<file path="src/rtl/pipe_stage_chain.sv">
// ---------------------------------------------------------------------------
// pipe_stage_chain
//
// A parametrised run of pipeline registers with a ready/valid handshake. Each
// stage has its own stall and flush controls. The chain also exposes the valid
// bit and payload of every stage so that hazard and forwarding logic can
// inspect the stages.
//
// Parameters:
//   DATA_W  payload width per stage
//   STAGES  number of register stages (>=1); stage 0 is nearest the input
//   CNT_W   width of each saturating performance counter
//
// Ports:
//   clock         sole clock, rising edge
//   reset         asynchronous, active-low reset
//   in_valid      upstream item present
//   in_ready      chain accepts in_data this cycle
//   in_data       upstream payload
//   out_valid     item leaving the last stage
//   out_ready     downstream accepts
//   out_data      payload of the last stage
//   stall         bit k freezes stage k
//   flush         bit k kills the content of stage k
//   clr_stats     synchronous clear of both counters
//   stage_valid   registered valid bit per stage
//   stage_data    flattened stage payloads, stage k at [k*DATA_W +: DATA_W]
//   occupancy     popcount of stage_valid
//   stall_cycles  cycles with in_valid & ~in_ready (saturating)
//   kill_count    valid items discarded by flush (saturating)
// ---------------------------------------------------------------------------
module pipe_stage_chain #(
  parameter  int DATA_W = 64,
  parameter  int STAGES = 3,
  parameter  int CNT_W  = 16,
  localparam int OCC_W  = $clog2(STAGES + 1)
) (
  input  logic                     clock,
  input  logic                     reset,
  input  logic                     in_valid,
  output logic                     in_ready,
  input  logic [DATA_W-1:0]        in_data,
  output logic                     out_valid,
  input  logic                     out_ready,
  output logic [DATA_W-1:0]        out_data,
  input  logic [STAGES-1:0]        stall,
  input  logic [STAGES-1:0]        flush,
  input  logic                     clr_stats,
  output logic [STAGES-1:0]        stage_valid,
  output logic [STAGES*DATA_W-1:0] stage_data,
  output logic [OCC_W-1:0]         occupancy,
  output logic [CNT_W-1:0]         stall_cycles,
  output logic [CNT_W-1:0]         kill_count
);

  localparam int SUM_W = CNT_W + OCC_W;

  logic [STAGES-1:0]             valid_q, valid_d;
  logic [STAGES-1:0][DATA_W-1:0] data_q, data_d;
  logic [CNT_W-1:0]              stall_cnt_q, stall_cnt_d;
  logic [CNT_W-1:0]              kill_cnt_q, kill_cnt_d;

  logic [STAGES-1:0]             ready;
  logic [STAGES-1:0]             ov;
  logic [STAGES-1:0]             iv;
  logic [STAGES-1:0][DATA_W-1:0] inc_data;
  logic [OCC_W-1:0]              occ_c;
  logic [OCC_W-1:0]              kills_c;
  logic [SUM_W-1:0]              kill_sum;

  // Ready ripples from the output back to the input. A local carries
  // ready_{k+1} so that no signal feeds itself.
  always_comb begin : ready_chain
    logic nxt;
    nxt   = out_ready;
    ready = '0;
    for (int k = STAGES - 1; k >= 0; k--) begin
      ready[k] = flush[k] | (~stall[k] & (~valid_q[k] | nxt));
      nxt      = ready[k];
    end
  end

  assign ov = valid_q & ~stall & ~flush;

  // Each stage is fed by its predecessor's outgoing valid/data; stage 0 is
  // fed by the upstream port.
  always_comb begin
    iv          = '0;
    inc_data    = '0;
    iv[0]       = in_valid;
    inc_data[0] = in_data;
    for (int k = 1; k < STAGES; k++) begin
      iv[k]       = ov[k-1];
      inc_data[k] = data_q[k-1];
    end
  end

  // A flush drops the stage valid bit and swallows anything offered into the
  // stage that cycle. A ready stage otherwise takes its input or a bubble.
  // Payload only moves with a valid item.
  always_comb begin
    valid_d = valid_q;
    data_d  = data_q;
    for (int k = 0; k < STAGES; k++) begin
      if (flush[k]) begin
        valid_d[k] = 1'b0;
      end else if (ready[k]) begin
        valid_d[k] = iv[k];
        if (iv[k]) begin
          data_d[k] = inc_data[k];
        end
      end
    end
  end

  // Popcounts for the occupancy output and for the number of valid items
  // that are killed this cycle.
  always_comb begin
    occ_c   = '0;
    kills_c = '0;
    for (int k = 0; k < STAGES; k++) begin
      occ_c   = occ_c + OCC_W'(valid_q[k]);
      kills_c = kills_c + OCC_W'(flush[k] & valid_q[k]);
    end
  end

  // Both counters saturate. The kill counter can jump by several in one
  // cycle, so its sum is formed one field wider before it is clamped.
  always_comb begin
    kill_sum    = {{OCC_W{1'b0}}, kill_cnt_q} + {{CNT_W{1'b0}}, kills_c};
    stall_cnt_d = stall_cnt_q;
    kill_cnt_d  = kill_cnt_q;
    if (clr_stats) begin
      stall_cnt_d = '0;
      kill_cnt_d  = '0;
    end else begin
      if (in_valid && !ready[0] && (stall_cnt_q != {CNT_W{1'b1}})) begin
        stall_cnt_d = stall_cnt_q + 1'b1;
      end
      if (kill_sum > {{OCC_W{1'b0}}, {CNT_W{1'b1}}}) begin
        kill_cnt_d = {CNT_W{1'b1}};
      end else begin
        kill_cnt_d = kill_sum[CNT_W-1:0];
      end
    end
  end

  always_ff @(posedge clock or negedge reset) begin
    if (!reset) begin
      valid_q     <= '0;
      data_q      <= '0;
      stall_cnt_q <= '0;
      kill_cnt_q  <= '0;
    end else begin
      valid_q     <= valid_d;
      data_q      <= data_d;
      stall_cnt_q <= stall_cnt_d;
      kill_cnt_q  <= kill_cnt_d;
    end
  end

  assign in_ready     = ready[0];
  assign out_valid    = ov[STAGES-1];
  assign out_data     = data_q[STAGES-1];
  assign stage_valid  = valid_q;
  assign stage_data   = data_q;
  assign occupancy    = occ_c;
  assign stall_cycles = stall_cnt_q;
  assign kill_count   = kill_cnt_q;

endmodule

</file>
<file path="config.mk">
export PLATFORM = ihp-sg13g2
export DESIGN_NAME = pipe_stage_chain
export DESIGN_NICKNAME = d
export VERILOG_FILES = /design/src/rtl/pipe_stage_chain.sv
export SDC_FILE = /design/constraint.sdc
export NUM_CORES = 1
export LEC_CHECK = 0
export BUFFER_PORTS_ARGS = -buffer_cell sg13g2_buf_2
export CAP_MARGIN = 20
export CORE_AREA = 22 22 244 302
export CTS_CLUSTER_SIZE = 6
export DETAILED_ROUTE_END_ITERATION = 12
export DIE_AREA = 0 0 266 324
export GPL_TIMING_DRIVEN = 0
export HOLD_SLACK_MARGIN = 0.12
export SLEW_MARGIN = 20
export SYNTH_ARGS = -nofsm -noshare
export SYNTH_HDL_FRONTEND = slang
export SYNTH_SLANG_ARGS = --single-unit
</file>
<file path="constraint.sdc">
create_clock -name clock -period 1.5 [get_ports clock]
set_clock_uncertainty 0.05 [all_clocks]
set_input_delay 0.15 -clock clock [delete_from_list [all_inputs] [get_ports clock]]
set_output_delay 0.15 -clock clock [all_outputs]
set_load 0.01 [all_outputs]
</file>
# [Word-level counts from Yosys, hierarchy flattened]
# Cells that the tools add are included.
[totals] ff_bits=227 latchBits=0 ramBits=0 romBits=0 inputBits=75 out_inout_bits=295 word_cells=61 memories=0
[classes] n_addsub=6 n_mul=0 div=0 n_lt_le_gt_ge=1 n_eq_ne=1 shift=0 muxes=10 n_bitwise=25 reduce_logical=10
[op_table] operator="$mux W16" n=4
[op_table] operator="$add A16 B2 Y17" n=1
[op_table] operator="$gt A17 B16 Y1 const B" n=1
[op_table] operator="$add A16 B1 Y16 const B" n=1
[op_table] operator="$ne A16 B16 Y1 const B" n=1
[op_table] operator="$not A1 Y1" n=9
[op_table] operator="$reduce_and A3 Y1" n=3
[op_table] operator="$reduce_bool A2 Y1" n=4
[op_table] operator="$and A1 B1 Y1" n=6
[op_table] operator="$and A3 B3 Y3" n=2
[op_table] operator="$mux W1" n=6
[op_table] operator="$not A3 Y3" n=2
[op_table] operator="$or A1 B1 Y1" n=6
[op_table] operator="$add A1 B1 Y2" n=2
[op_table] operator="$add A2 B1 Y2" n=2
[op_table] operator="$logic_and A1 B1 Y1" n=2
[op_table] operator="$logic_not A1 Y1" n=1

# [Depth between registers and ports, before layout]
# Gate-level depths: netlist of run 1.
[logic_depth] word_depth=15 mapped_depth=10 mapped_depth_nobuf=6

# [Least setup slack after synthesis of run 1]
# No wires, ideal clock.
[synth_path] path_kind="register -> register" startpoint="register valid_q[2], in the netlist stage_valid[2]" endpoint="register data_q, in the netlist stage_data[100]" setup_time_ns=0.122 arrival_time_ns=1.176 required_ns=1.328 setup_slack_ns=0.152 stages_incl_launch_ff=9 n_path_buf=3 period_less_slack_ns=1.348 cell_sequence="dfrbpq_1 > buf_8 > nor2b_2 > o21ai_1 > nand2_1 > nor4_2 > buf_8 > buf_8 > mux2_1"
[synth_between] elab_chain_len=8
[synth_rtl] item="start: declaration" line_no="58" rtl="logic [STAGES-1:0] valid_q, valid_d;"
[synth_rtl] item="start signal: assignment" line_no="155" rtl="valid_q <= valid_d;"
[synth_rtl] item="$not A1 Y1" line_no="78" rtl="ready[k] = flush[k] | (~stall[k] & (~valid_q[k] | nxt));"
[synth_rtl] item="$or A1 B1 Y1" line_no="78"
[synth_rtl] item="$and A1 B1 Y1" line_no="78"
[synth_rtl] item="$or A1 B1 Y1 (2 in a row)" line_no="78"
[synth_rtl] item="$and A1 B1 Y1" line_no="78"
[synth_rtl] item="$or A1 B1 Y1" line_no="78"
[synth_rtl] item="$reduce_and A3 Y1 (no source line)"
[synth_rtl] item="end signal: assignment" line_no="156" rtl="data_q <= data_d;"
[synth_rtl] item="end: declaration" line_no="59" rtl="logic [STAGES-1:0][DATA_W-1:0] data_q, data_d;"
# No other way between the ends.
# A chain may end at the register's enable or synchronous reset.

# [Worst setup path in the final report of run 1]
[layout_path] startpoint="input out_ready" endpoint="register data_q, in the netlist stage_data[11]"
[layout_between] elab_chain_len=10
[layout_rtl] item="start: declaration" line_no="44" rtl="input logic out_ready,"
[layout_rtl] item="$or A1 B1 Y1" line_no="78"
[layout_rtl] item="$and A1 B1 Y1" line_no="78"
[layout_rtl] item="$or A1 B1 Y1 (2 in a row)" line_no="78"
[layout_rtl] item="$and A1 B1 Y1" line_no="78"
[layout_rtl] item="$or A1 B1 Y1 (2 in a row)" line_no="78"
[layout_rtl] item="$and A1 B1 Y1" line_no="78"
[layout_rtl] item="$or A1 B1 Y1" line_no="78"
[layout_rtl] item="$reduce_and A3 Y1 (no source line)"
# No other way between the ends.

==> impl_metrics.csv, run 1 <==
group,metric,value,unit
status,status,"complete, but fails checks",
status,failed_checks,"negative setup slack",
run,cap_violations,0,
sta,maxSlewHeadroom,89.1,%
global_route,grt_use_metal3,10.8,%
die,num_rows,73,
power_and_ir_drop,seq_power_share,54.3,%
synth,synth_area_leaders,"dfrbpq_1 (63%), mux2_1 (20%), buf_1 (3.0%), buf_8 (2.1%), a21oi_1 (1.3%)",
die,n_tap_cell,0,
power_and_ir_drop,p_sw,0.00301,W
final_layout,final_common_cell,"buf_2",
drt,drt_iter0_drc,305,
setup_path,setup.worst_path.end_class,"flop",
global_route,grt_max_degree,9,
min_path,hp-class,"input pin to flop",
sta,grt_setup_unrepaired,"yes",
synth,synth_top_area_share,63.1,%
final_layout,drive_gt1_share,38.5,%
power_and_ir_drop,intPower,0.0143,W
die,core-area,0.0612,mm²
setup_path,r2r_slack,0.04,ns
power_and_ir_drop,combPwrFrac,9.3,%
global_route,grt_remaining_overflow,0,
drt,vias,7470,
clock_tree,cts_tree,"done",
final_layout,nNetsFinal,1380,
global_route,use_metal2,18.8,%
power_and_ir_drop,total_power,0.0173,W
global_route,grt_pass1_vias,8011,
setup_path,crit_path_start,"out_ready",
drt,drtPass1Iterations,4,
clock_tree,cts-buffers-inserted,47,
synth,yosysSeqAreaShare,63.1,%
synth,syn_avg_cell_area,24.7,µm²
synth,synth_seq_cells,227,
sta,drv_slew,0,
global_route,grt-busiest-layer,"Metal2",
clock_tree,clk_latency,0.31,ns
synth,synth_nets,790,
sta,final_hold_viol_count,0,
placed_design,pre_cts_slack,-0.804,ns
power_and_ir_drop,leakagePower,2450,nW
global_route,antenna_found_initial,0,
sta,fmax,664,MHz
synth,yosys.area.top_type,"dfrbpq_1",
drt,drtAntennaViolNets,0,
global_route,grt_pass1_wl,69100,µm
setup_path,cp.required,1.63,ns
setup_path,worstReg2RegStart,"stage_valid[1]$_DFFE_PN0P_",
synth,mappedNetlistArea,0.0176,mm²
clock_tree,cts-root-buf,"buf_8",
power_and_ir_drop,p_per_area,662,mW/mm²
sta,final.period_utilization,100,%
sta,worst_slack,-0.00660,ns
sta,tightest_slew,0.273,ns
synth,syn_inst,715,
die,design.die.area,0.0862,mm²
drt,wl,48800,µm
synth,ys_types,33,
die,start_util,28.8,%
clock_tree,cts.htree.levels,3,
setup_path,crit_fanout,8,
power_and_ir_drop,swShare,17.4,%
clock_tree,clock-sinks,227,
clock_tree,clkSlewWorstSetupHoldPaths,0.02,ns
global_route,grtUsagemetal4,0.188,%
setup_path,rr_worst_depth,10,
final_layout,areaGrowthSynthToFinish,47.9,%
die,die_h,324,µm
global_route,grt_usage,7.25,%
drt,viasPerCell,5.72,
sta,period_minus_slack,1.51,ns
setup_path,critical_path.startpoint_type,"input pin",
drt,drcViolationCount,0,
sta,drv_fanout,0,
sta,setup_viol,7,
setup_path,r2r_end,"stall_cycles[12]$_DFFE_PN0P_",
drt,wl_per_cell,37.4,µm
final_layout,layout_common_cells,"buf_2 (379), dfrbpq_1 (223), mux2_1 (198)",
placed_design,place.port_buffers,366,
power_and_ir_drop,clockPowerShare,36.4,%
die,die_w,266,µm
setup_path,cp-endpoint,"stage_data[11]$_DFFE_PN0P_",
placed_design,gp_congestion,0.532,
setup_path,path_class,"input pin to flop",
power_and_ir_drop,max-vdd-ir-drop,12.6,mV
clock_tree,cts_buffer_depth,3,
setup_path,worstPathArrival,1.64,ns
synth,synth_warnings,1,
die,pin_count,370,
final_layout,diodes,0,
placed_design,dp_hpwl,38000,µm
[metal layers]
layer / vias up / wire length (µm)
Metal3: 67 / 20600
Metal1: 3824 / -
Metal4: 0 / 597
Metal5: - / 0
Metal2: 3579 / 27600
[critical path, stage by stage]
cell,delay (ns)
dlygate4sd3_1,0.36
buf_2,0.09
nor2b_2,0.03
o21ai_1,0.14
buf_2,0.13
a21oi_2,0.09
nor3_2,0.13
buf_8,0.11
buf_16,0.09
buf_16,0.08
buf_16,0.07
mux2_1,0.16
[cell families (layout without fill, tap and decap cells)]
| group | Yosys count | after routing | share of synthesized area [%] |
|---|---|---|---|
| buf+inv | 116 | 707 | 6.33 |
| simple gates | 116 | 116 | 6.61 |
| mux | 198 | 198 | 20.4 |
| compound gates | 45 | 45 | 2.55 |
| xor+xnor | 13 | 13 | 1.07 |
| flops | 227 | 227 | 63.1 |
[registers in the layout (all words and copies together) (netlist names)]
name          flops
out_data         64
stall_cycles     16
kill_count       16
stage_data      128
stage_valid       3
[synthesized netlist by cell type, drive strengths merged]
master and number:
nor2 16, buf 103, nand2b 5, nor2b 12
and2 6, nor4 2, nand2 14, and4 10
or2 5, dfrbpq 227, o21ai 10, or3 4
a21oi 28, nor3 11, inv 13, and3 9
xnor2 10, xor2 3, nand4 10, mux2 198
a22oi 1, nand3 9, a221oi 4, nand3b 3
a21o 2
[worst min-delay path by stage]
stage / startpoint / endpoint / cells after the start
2_1_floorplan: reset / kill_count[0]$_DFF_PN0_ / 0
3_3_place_gp: flush[0] / stage_valid[0]$_DFFE_PN0P_ / 2
3_5_place_dp: flush[0] / stage_valid[0]$_DFFE_PN0P_ / 2
4_1_cts: flush[2] / kill_count[0]$_DFF_PN0_ / 5
5_1_grt: flush[2] / kill_count[0]$_DFF_PN0_ / 5
6_report: flush[2] / kill_count[0]$_DFF_PN0_ / 5
[power by group through the flow]
stage          logic, W  registers [W]  clock network, W
4_1_cts         0.00159        0.00938           0.00637
3_5_place_dp    0.00141        0.00944                 0
5_1_grt         0.00172        0.00944           0.00661
3_3_place_gp    0.00137        0.00948                 0
6_report        0.00161        0.00938           0.00628
2_1_floorplan  0.000424        0.00949                 0
[timing repair]
item	in CTS	in global routing
setup buffers	18	21
pin swaps	11	10
gates cloned	0	0
hold buffers	72	0
hold endpoints to repair	71	0
setup endpoints to repair	190	195
resized for setup	86	37
[through the flow]
step	util (%)	area [µm²]	TNS (ns)	std cells	hold WS (ns)
after floorplan	-	17600	0	715	0.197
after global placement	34.2	21000	-402.32	1081	0.234
after detailed placement	35.0	21400	-97.68	1149	0.233
after CTS	41.7	25500	-2.44	1289	0.168
after global routing	42.6	26100	-1.64	1306	0.178
final	42.6	26100	-0.0155	1306	0.202
[cell type report]
cell class,count,area (µm²)
fill,3525,35100
sequential,227,11100
timing repair buffer,544,6140
multi-input combinational,372,5440
clock buffer,49,2030
buffer,100,1260
inverter,13,70.8
clock inverter,1,5.44
No activity file was read; power rests on OpenSTA's default activity.
==> run 2, diff against run 1 <==
--- a/config.mk
+++ b/config.mk
@@ -5,14 +5,18 @@
 export SDC_FILE = /design/constraint.sdc
 export NUM_CORES = 1
 export LEC_CHECK = 0
+export ABC_CLOCK_PERIOD_IN_PS = 1500
 export BUFFER_PORTS_ARGS = -buffer_cell sg13g2_buf_2
 export CAP_MARGIN = 20
-export CORE_AREA = 22 22 244 302
+export CELL_PAD_IN_SITES_DETAIL_PLACEMENT = 2
+export CELL_PAD_IN_SITES_GLOBAL_PLACEMENT = 2
+export CORE_AREA = 22 22 224 277
 export CTS_CLUSTER_SIZE = 6
 export DETAILED_ROUTE_END_ITERATION = 12
-export DIE_AREA = 0 0 266 324
+export DIE_AREA = 0 0 246 299
 export GPL_TIMING_DRIVEN = 0
 export HOLD_SLACK_MARGIN = 0.12
+export PLACE_DENSITY_LB_ADDON = 0.1
 export SLEW_MARGIN = 20
 export SYNTH_ARGS = -nofsm -noshare
 export SYNTH_HDL_FRONTEND = slang
==> run 2 against run 1 <==
The run now ends clean; final area fell by 1.6%; maximum frequency increased by 4.1%; register-to-register slack gained 0.03 ns; hold slack got worse by 0.050 ns; critical endpoint is now in_ready; highest routed layer unchanged.
==> impl_metrics.csv, run 2 (synthesis results as in run 1) <==
group,metric,value,unit
final_layout,diodes,0,
drt,viasPerCell,5.66,
clock_tree,clkSlewWorstSetupHoldPaths,0.02,ns
placed_design,placed_cell_area,0.0214,mm²
clock_tree,cts-root-buf,"buf_8",
setup_path,setup.worst_path.end_class,"primary output",
global_route,grt_pass1_vias,8283,
final_layout,final_util,50.2,%
global_route,grt_max_degree,9,
clock_tree,cts.htree.levels,3,
sta,final.period_utilization,96.5,%
placed_design,dp_hpwl,39000,µm
setup_path,path_class,"flop to primary output",
clock_tree,cts_buffer_depth,3,
final_layout,final_common_cell,"buf_2",
sta,grt_setup_unrepaired,"yes",
die,design.die.area,0.0736,mm²
sta,worst_slack,0.0530,ns
sta,final_hold_viol_count,0,
die,die_h,299,µm
sta,period_minus_slack,1.45,ns
sta,tightest_slew,0.273,ns
sta,setup_viol,0,
final_layout,layout_common_cells,"buf_2 (379), dfrbpq_1 (224), mux2_1 (198)",
status,status,"finished, final reports clean",
clock_tree,cts-buffers-inserted,47,
drt,wl,50200,µm
global_route,grt_pass1_wl,72300,µm
drt,drtAntennaViolNets,0,
placed_design,place.port_buffers,366,
clock_tree,cts_tree,"done",
setup_path,crit_chain,"buf_8 > nor2b_2 > o21ai_1 > buf_2 > a21oi_2 > buf_2 > nor2_2 > or2_1 > buf_2",
die,die_w,246,µm
drt,drcViolationCount,0,
final_layout,areaGrowthSynthToFinish,45.5,%
final_layout,drive_gt1_share,37.8,%
setup_path,cp.required,1.30,ns
setup_path,crit_top_cell,"buf_2",
die,n_tap_cell,0,
run,cap_violations,0,
power_and_ir_drop,max-vdd-ir-drop,16.2,mV
setup_path,critPathMaxStageDelay,0.19,ns
power_and_ir_drop,leakagePower,1800,nW
drt,drtPass1Iterations,4,
drt,drt_iter0_drc,296,
drt,wl_per_cell,38.6,µm
clock_tree,clk_latency,0.31,ns
placed_design,gp_congestion,0.611,
global_route,grt_remaining_overflow,0,
die,num_rows,67,
sta,fmax,691,MHz
die,start_util,34.5,%
power_and_ir_drop,p_per_area,673,mW/mm²
final_layout,stdcell_area,0.0257,mm²
global_route,grt_usage,8.85,%
setup_path,crit_fanout,4,
setup_path,worstPathArrival,1.25,ns
die,pin_count,370,
setup_path,critPathTopFamily,"buffers and inverters",
sta,drv_fanout,0,
placed_design,placed_cells,1146,
min_path,hp-class,"input pin to flop",
sta,drv_slew,0,
drt,vias,7362,
sta,maxSlewHeadroom,89.1,%
clock_tree,clock-sinks,227,
final_layout,nNetsFinal,1375,
placed_design,pre_cts_slack,-0.683,ns
setup_path,cpMaxStageDelayCell,"dfrbpq_2",
die,core-area,0.0511,mm²
power_and_ir_drop,total_power,0.0173,W
setup_path,critical_path.startpoint_type,"flop",
setup_path,cp_num_buf_inv,4,
final_layout,final_cells,1301,
global_route,antenna_found_initial,0,
final_layout,largest_reg_flops,128,
final_layout,fillerInstances,2964,
## run 2: metal layers
layer | vias up | global-route usage, % | routed length (µm) | part of all wire, %
Metal4 | 0 | 0 | 184 | 0.37
Metal3 | 29 | 14.0 | 21900 | 44
Metal2 | 3516 | 22.3 | 28200 | 56
Metal1 | 3817 | - | - | -
Metal5 | - | 0 | 0 | 0
## run 2: worst min-delay path, stage by stage
cell and delay, ns:
buf_1 0.12, o21ai_1 0.13, a21oi_1 0.06
## run 2: cell type report
type | instances | area, µm² | area share, %
plain buffers | 100 | 1130 | 4.39
clock buffers | 49 | 2030 | 7.90
clock inverters | 1 | 5.44 | 0.0212
inverters | 13 | 70.8 | 0.276
multi-input cells | 372 | 5430 | 21.1
flip-flops and latches | 227 | 11100 | 43.4
repair buffers | 539 | 5870 | 22.9
## run 2: final timing paths
| kind | startpoint | slack [ns] | end | cells after the start |
|---|---|---|---|---|
| min in group asynchronous | reset | 0.39 | stage_data[127]$_DFFE_PN0P_ | 3 |
| max in group asynchronous | reset | 0.34 | stall_cycles[14]$_DFFE_PN0P_ | 5 |
| setup / recovery | stage_valid[1]$_DFFE_PN0P_ | 0.05 | in_ready | 9 |
| setup reg to reg | stage_valid[1]$_DFFE_PN0P_ | 0.07 | stall_cycles[1]$_DFFE_PN0P_ | 10 |
| hold / removal | stall[0] | 0.15 | stage_valid[0]$_DFFE_PN0P_ | 3 |
| hold reg to reg | kill_count[11]$_DFF_PN0_ | 0.26 | kill_count[11]$_DFF_PN0_ | 2 |
## run 2: metrics by stage
stage / hold slack, ns / setup TNS, ns
after global routing: 0.124 / -0.162
after floorplan: 0.197 / 0
after global placement: 0.236 / -407.68
after detailed placement: 0.233 / -85.31
final: 0.152 / 0
after CTS: 0.134 / -0.0185
## run 2: timing repair
action / CTS / global route
pin swaps: 11 / 17
hold endpoints to repair: 70 / 1
setup buffers: 18 / 22
setup endpoints to repair: 191 / 162
gates resized for setup: 80 / 15
hold buffers: 69 / 1
## run 2: power by group
part / switching (W) / internal, W / total, W
Clock: 0.00199 / 0.00429 / 0.00628
Combinational: 0.000743 / 0.000881 / 0.00162
Sequential: 0.000308 / 0.00905 / 0.00935
==> run 3, diff against run 2 <==
--- a/config.mk
+++ b/config.mk
@@ -17,6 +17,7 @@
 export GPL_TIMING_DRIVEN = 0
 export HOLD_SLACK_MARGIN = 0.12
 export PLACE_DENSITY_LB_ADDON = 0.1
+export SETUP_SLACK_MARGIN = 0.15
 export SLEW_MARGIN = 20
 export SYNTH_ARGS = -nofsm -noshare
 export SYNTH_HDL_FRONTEND = slang
==> run 3 against run 2 <==
The flow now finishes with violations (negative setup slack); global-route usage rose by 0.16 points; first-iteration DRC count fell by 0.34%; critical path type is now flop to flop; combinational power rose by 3%; final area rose by 5.7%; largest power group unchanged; sequential share of layout area fell by 2.3 points; critical endpoint is now stage_data[33]$_DFFE_PN0P_; setup slack got worse by 0.089 ns; cell count rose by 2.1%; register-to-register slack got worse by 0.11 ns; flip-flop and latch count did not move.
==> impl_metrics.csv, run 3 (synthesis results as in run 1) <==
group,metric,value,unit
setup_path,critical_path.startpoint_type,"flop",
min_path,hold_path_end,"stage_valid[1]$_DFFE_PN0P_",
sta,fmax,651,MHz
drt,drtPass1Iterations,4,
final_layout,fillerInstances,2878,
global_route,antenna_found_initial,0,
drt,wl,51300,µm
clock_tree,cts_buffer_depth,3,
final_layout,final_util,53.1,%
setup_path,r2r_slack,-0.04,ns
status,status,"complete, but fails checks",
final_layout,drive_gt1_share,40.3,%
final_layout,diodes,0,
power_and_ir_drop,p_per_area,638,mW/mm²
min_path,whs_path_depth,4,
global_route,grt_usage,9.01,%
die,pin_count,370,
setup_path,rr_worst_depth,12,
sta,drv_fanout,0,
global_route,grt_pass1_vias,8360,
sta,fin_tns_setup,-0.271,ns
drt,viasPerCell,5.65,
clock_tree,clk_latency,0.31,ns
run,cap_violations,0,
sta,final_hold_viol_count,0,
final_layout,largest_reg_flops,128,
sta,grt_setup_unrepaired,"yes",
die,design.die.area,0.0736,mm²
sta,period_minus_slack,1.54,ns
setup_path,worstPathArrival,1.67,ns
global_route,grt_pass1_wl,73500,µm
final_layout,area.sequential,0.0111,mm²
power_and_ir_drop,leakagePower,1750,nW
setup_path,path_class,"flop to flop",
die,num_rows,67,
global_route,grt_remaining_overflow,0,
clock_tree,clock-sinks,227,
die,start_util,34.5,%
placed_design,dp_hpwl,39000,µm
setup_path,crit_fanout,6,
die,die_w,246,µm
clock_tree,cts-buffers-inserted,47,
sta,maxSlewHeadroom,89.2,%
clock_tree,cts.htree.levels,3,
setup_path,worstReg2RegStart,"stage_valid[2]$_DFFE_PN0P_",
min_path,min_from,"stall[1]",
global_route,grt_max_degree,9,
drt,wl_per_cell,38.6,µm
drt,drt_iter0_drc,295,
final_layout,layout_common_cells,"buf_2 (380), dfrbpq_1 (225), mux2_1 (198)",
setup_path,setup.worst_path.end_class,"flop",
clock_tree,clkSlewWorstSetupHoldPaths,0.02,ns
die,die_h,299,µm
power_and_ir_drop,max-vdd-ir-drop,15.2,mV
die,n_tap_cell,0,
drt,drcViolationCount,0,
min_path,hp-class,"input pin to flop",
drt,drtAntennaViolNets,0,
setup_path,r2r_end,"stage_data[33]$_DFFE_PN0P_",
final_layout,final_common_cell,"buf_2",
setup_path,cp.required,1.63,ns
sta,worst_slack,-0.0362,ns
clock_tree,cts_tree,"done",
sta,setup_viol,25,
sta,drv_slew,0,
die,core-area,0.0511,mm²
placed_design,gp_congestion,0.611,
placed_design,place.port_buffers,366,
drt,vias,7507,
clock_tree,cts-root-buf,"buf_8",
final_layout,areaGrowthSynthToFinish,53.7,%
status,failed_checks,"negative setup slack",
sta,final.period_utilization,102,%
final_layout,nNetsFinal,1402,
sta,tightest_slew,0.271,ns
final_layout,multiInputGateArea,0.00552,mm²
-- run 3: cell types whose count changed in the layout (fill, tap and decap cells not counted), moves of 2 or more --
cell / delta
nor3_2: +3
nor2_1: -3
a21oi_1: -11
buf_8: +4
a21oi_2: +11
buf_16: +30
buf_4: -7
nor3_1: -3
buf_1: -2
nor2_2: +3
-- run 3: per-stage QoR --
step | instances | hold WS [ns] | total power [W] | instance area (µm²) | worst slack (ns)
floorplan | 715 | 0.197 | 0.00991 | 17600 | 0.152
global placement | 1081 | 0.236 | 0.0109 | 21000 | -1.95
detailed placement | 1146 | 0.233 | 0.0109 | 21400 | -0.683
CTS | 1305 | 0.128 | 0.0174 | 26600 | -0.0480
global route | 1328 | 0.151 | 0.0178 | 27100 | -0.108
finish | 1328 | 0.162 | 0.0173 | 27100 | -0.0362
-- run 3: worst max path at each step --
stage                          startpoint                           to  slack (ns)
3_5_place_dp   stage_valid[2]$_DFFE_PN0P_  stage_data[115]$_DFFE_PN0P_       -0.68
5_1_grt        stage_valid[2]$_DFFE_PN0P_   stage_data[33]$_DFFE_PN0P_       -0.11
3_3_place_gp                        reset     out_data[34]$_DFFE_PN0P_       -1.95
4_1_cts        stage_valid[2]$_DFFE_PN0P_  stage_data[111]$_DFFE_PN0P_       -0.05
2_1_floorplan  stage_valid[2]$_DFFE_PN0P_  stage_data[100]$_DFFE_PN0P_        0.15
6_report       stage_valid[2]$_DFFE_PN0P_   stage_data[33]$_DFFE_PN0P_       -0.04
-- run 3: layout make-up --
type | count | share of cell area (%)
multi-input combinational | 372 | 20.3
inverter | 13 | 0.261
sequential | 227 | 41.0
buffer | 103 | 5.83
clock inverter | 1 | 0.0201
timing repair buffer | 563 | 25.0
clock buffer | 49 | 7.48
-- run 3: power breakdown --
part           total, W  switching [W]  internal, W
clock           0.00627        0.00198      0.00429
combinational   0.00167       0.000753     0.000919
sequential      0.00935       0.000309      0.00905
-- run 3: critical path: stages, from the launching register on --
cell and delay [ns]:
dfrbpq_2 0.18, buf_8 0.07, nor2b_2 0.08, o21ai_1 0.16
a21oi_2 0.11, buf_1 0.09, nor3_2 0.09, buf_8 0.11
buf_16 0.09, buf_16 0.08, buf_16 0.07, buf_1 0.08
mux2_1 0.16
-- run 3: per-layer routing --
metal   up-vias  global-route usage (%)  routed length (µm)
Metal2     3590                    22.9               29000
Metal3       38                    14.1               22100
Metal5        -                       0                   0
Metal1     3879                       -                   -
Metal4        0                       0                 200
-- run 3: repair_timing --
item,CTS,global route
pin swaps,28,15
hold endpoints to repair,70,0
endpoints found under the setup margin,219,211
setup buffers,39,23
gates resized for setup,149,34
hold buffers,70,0
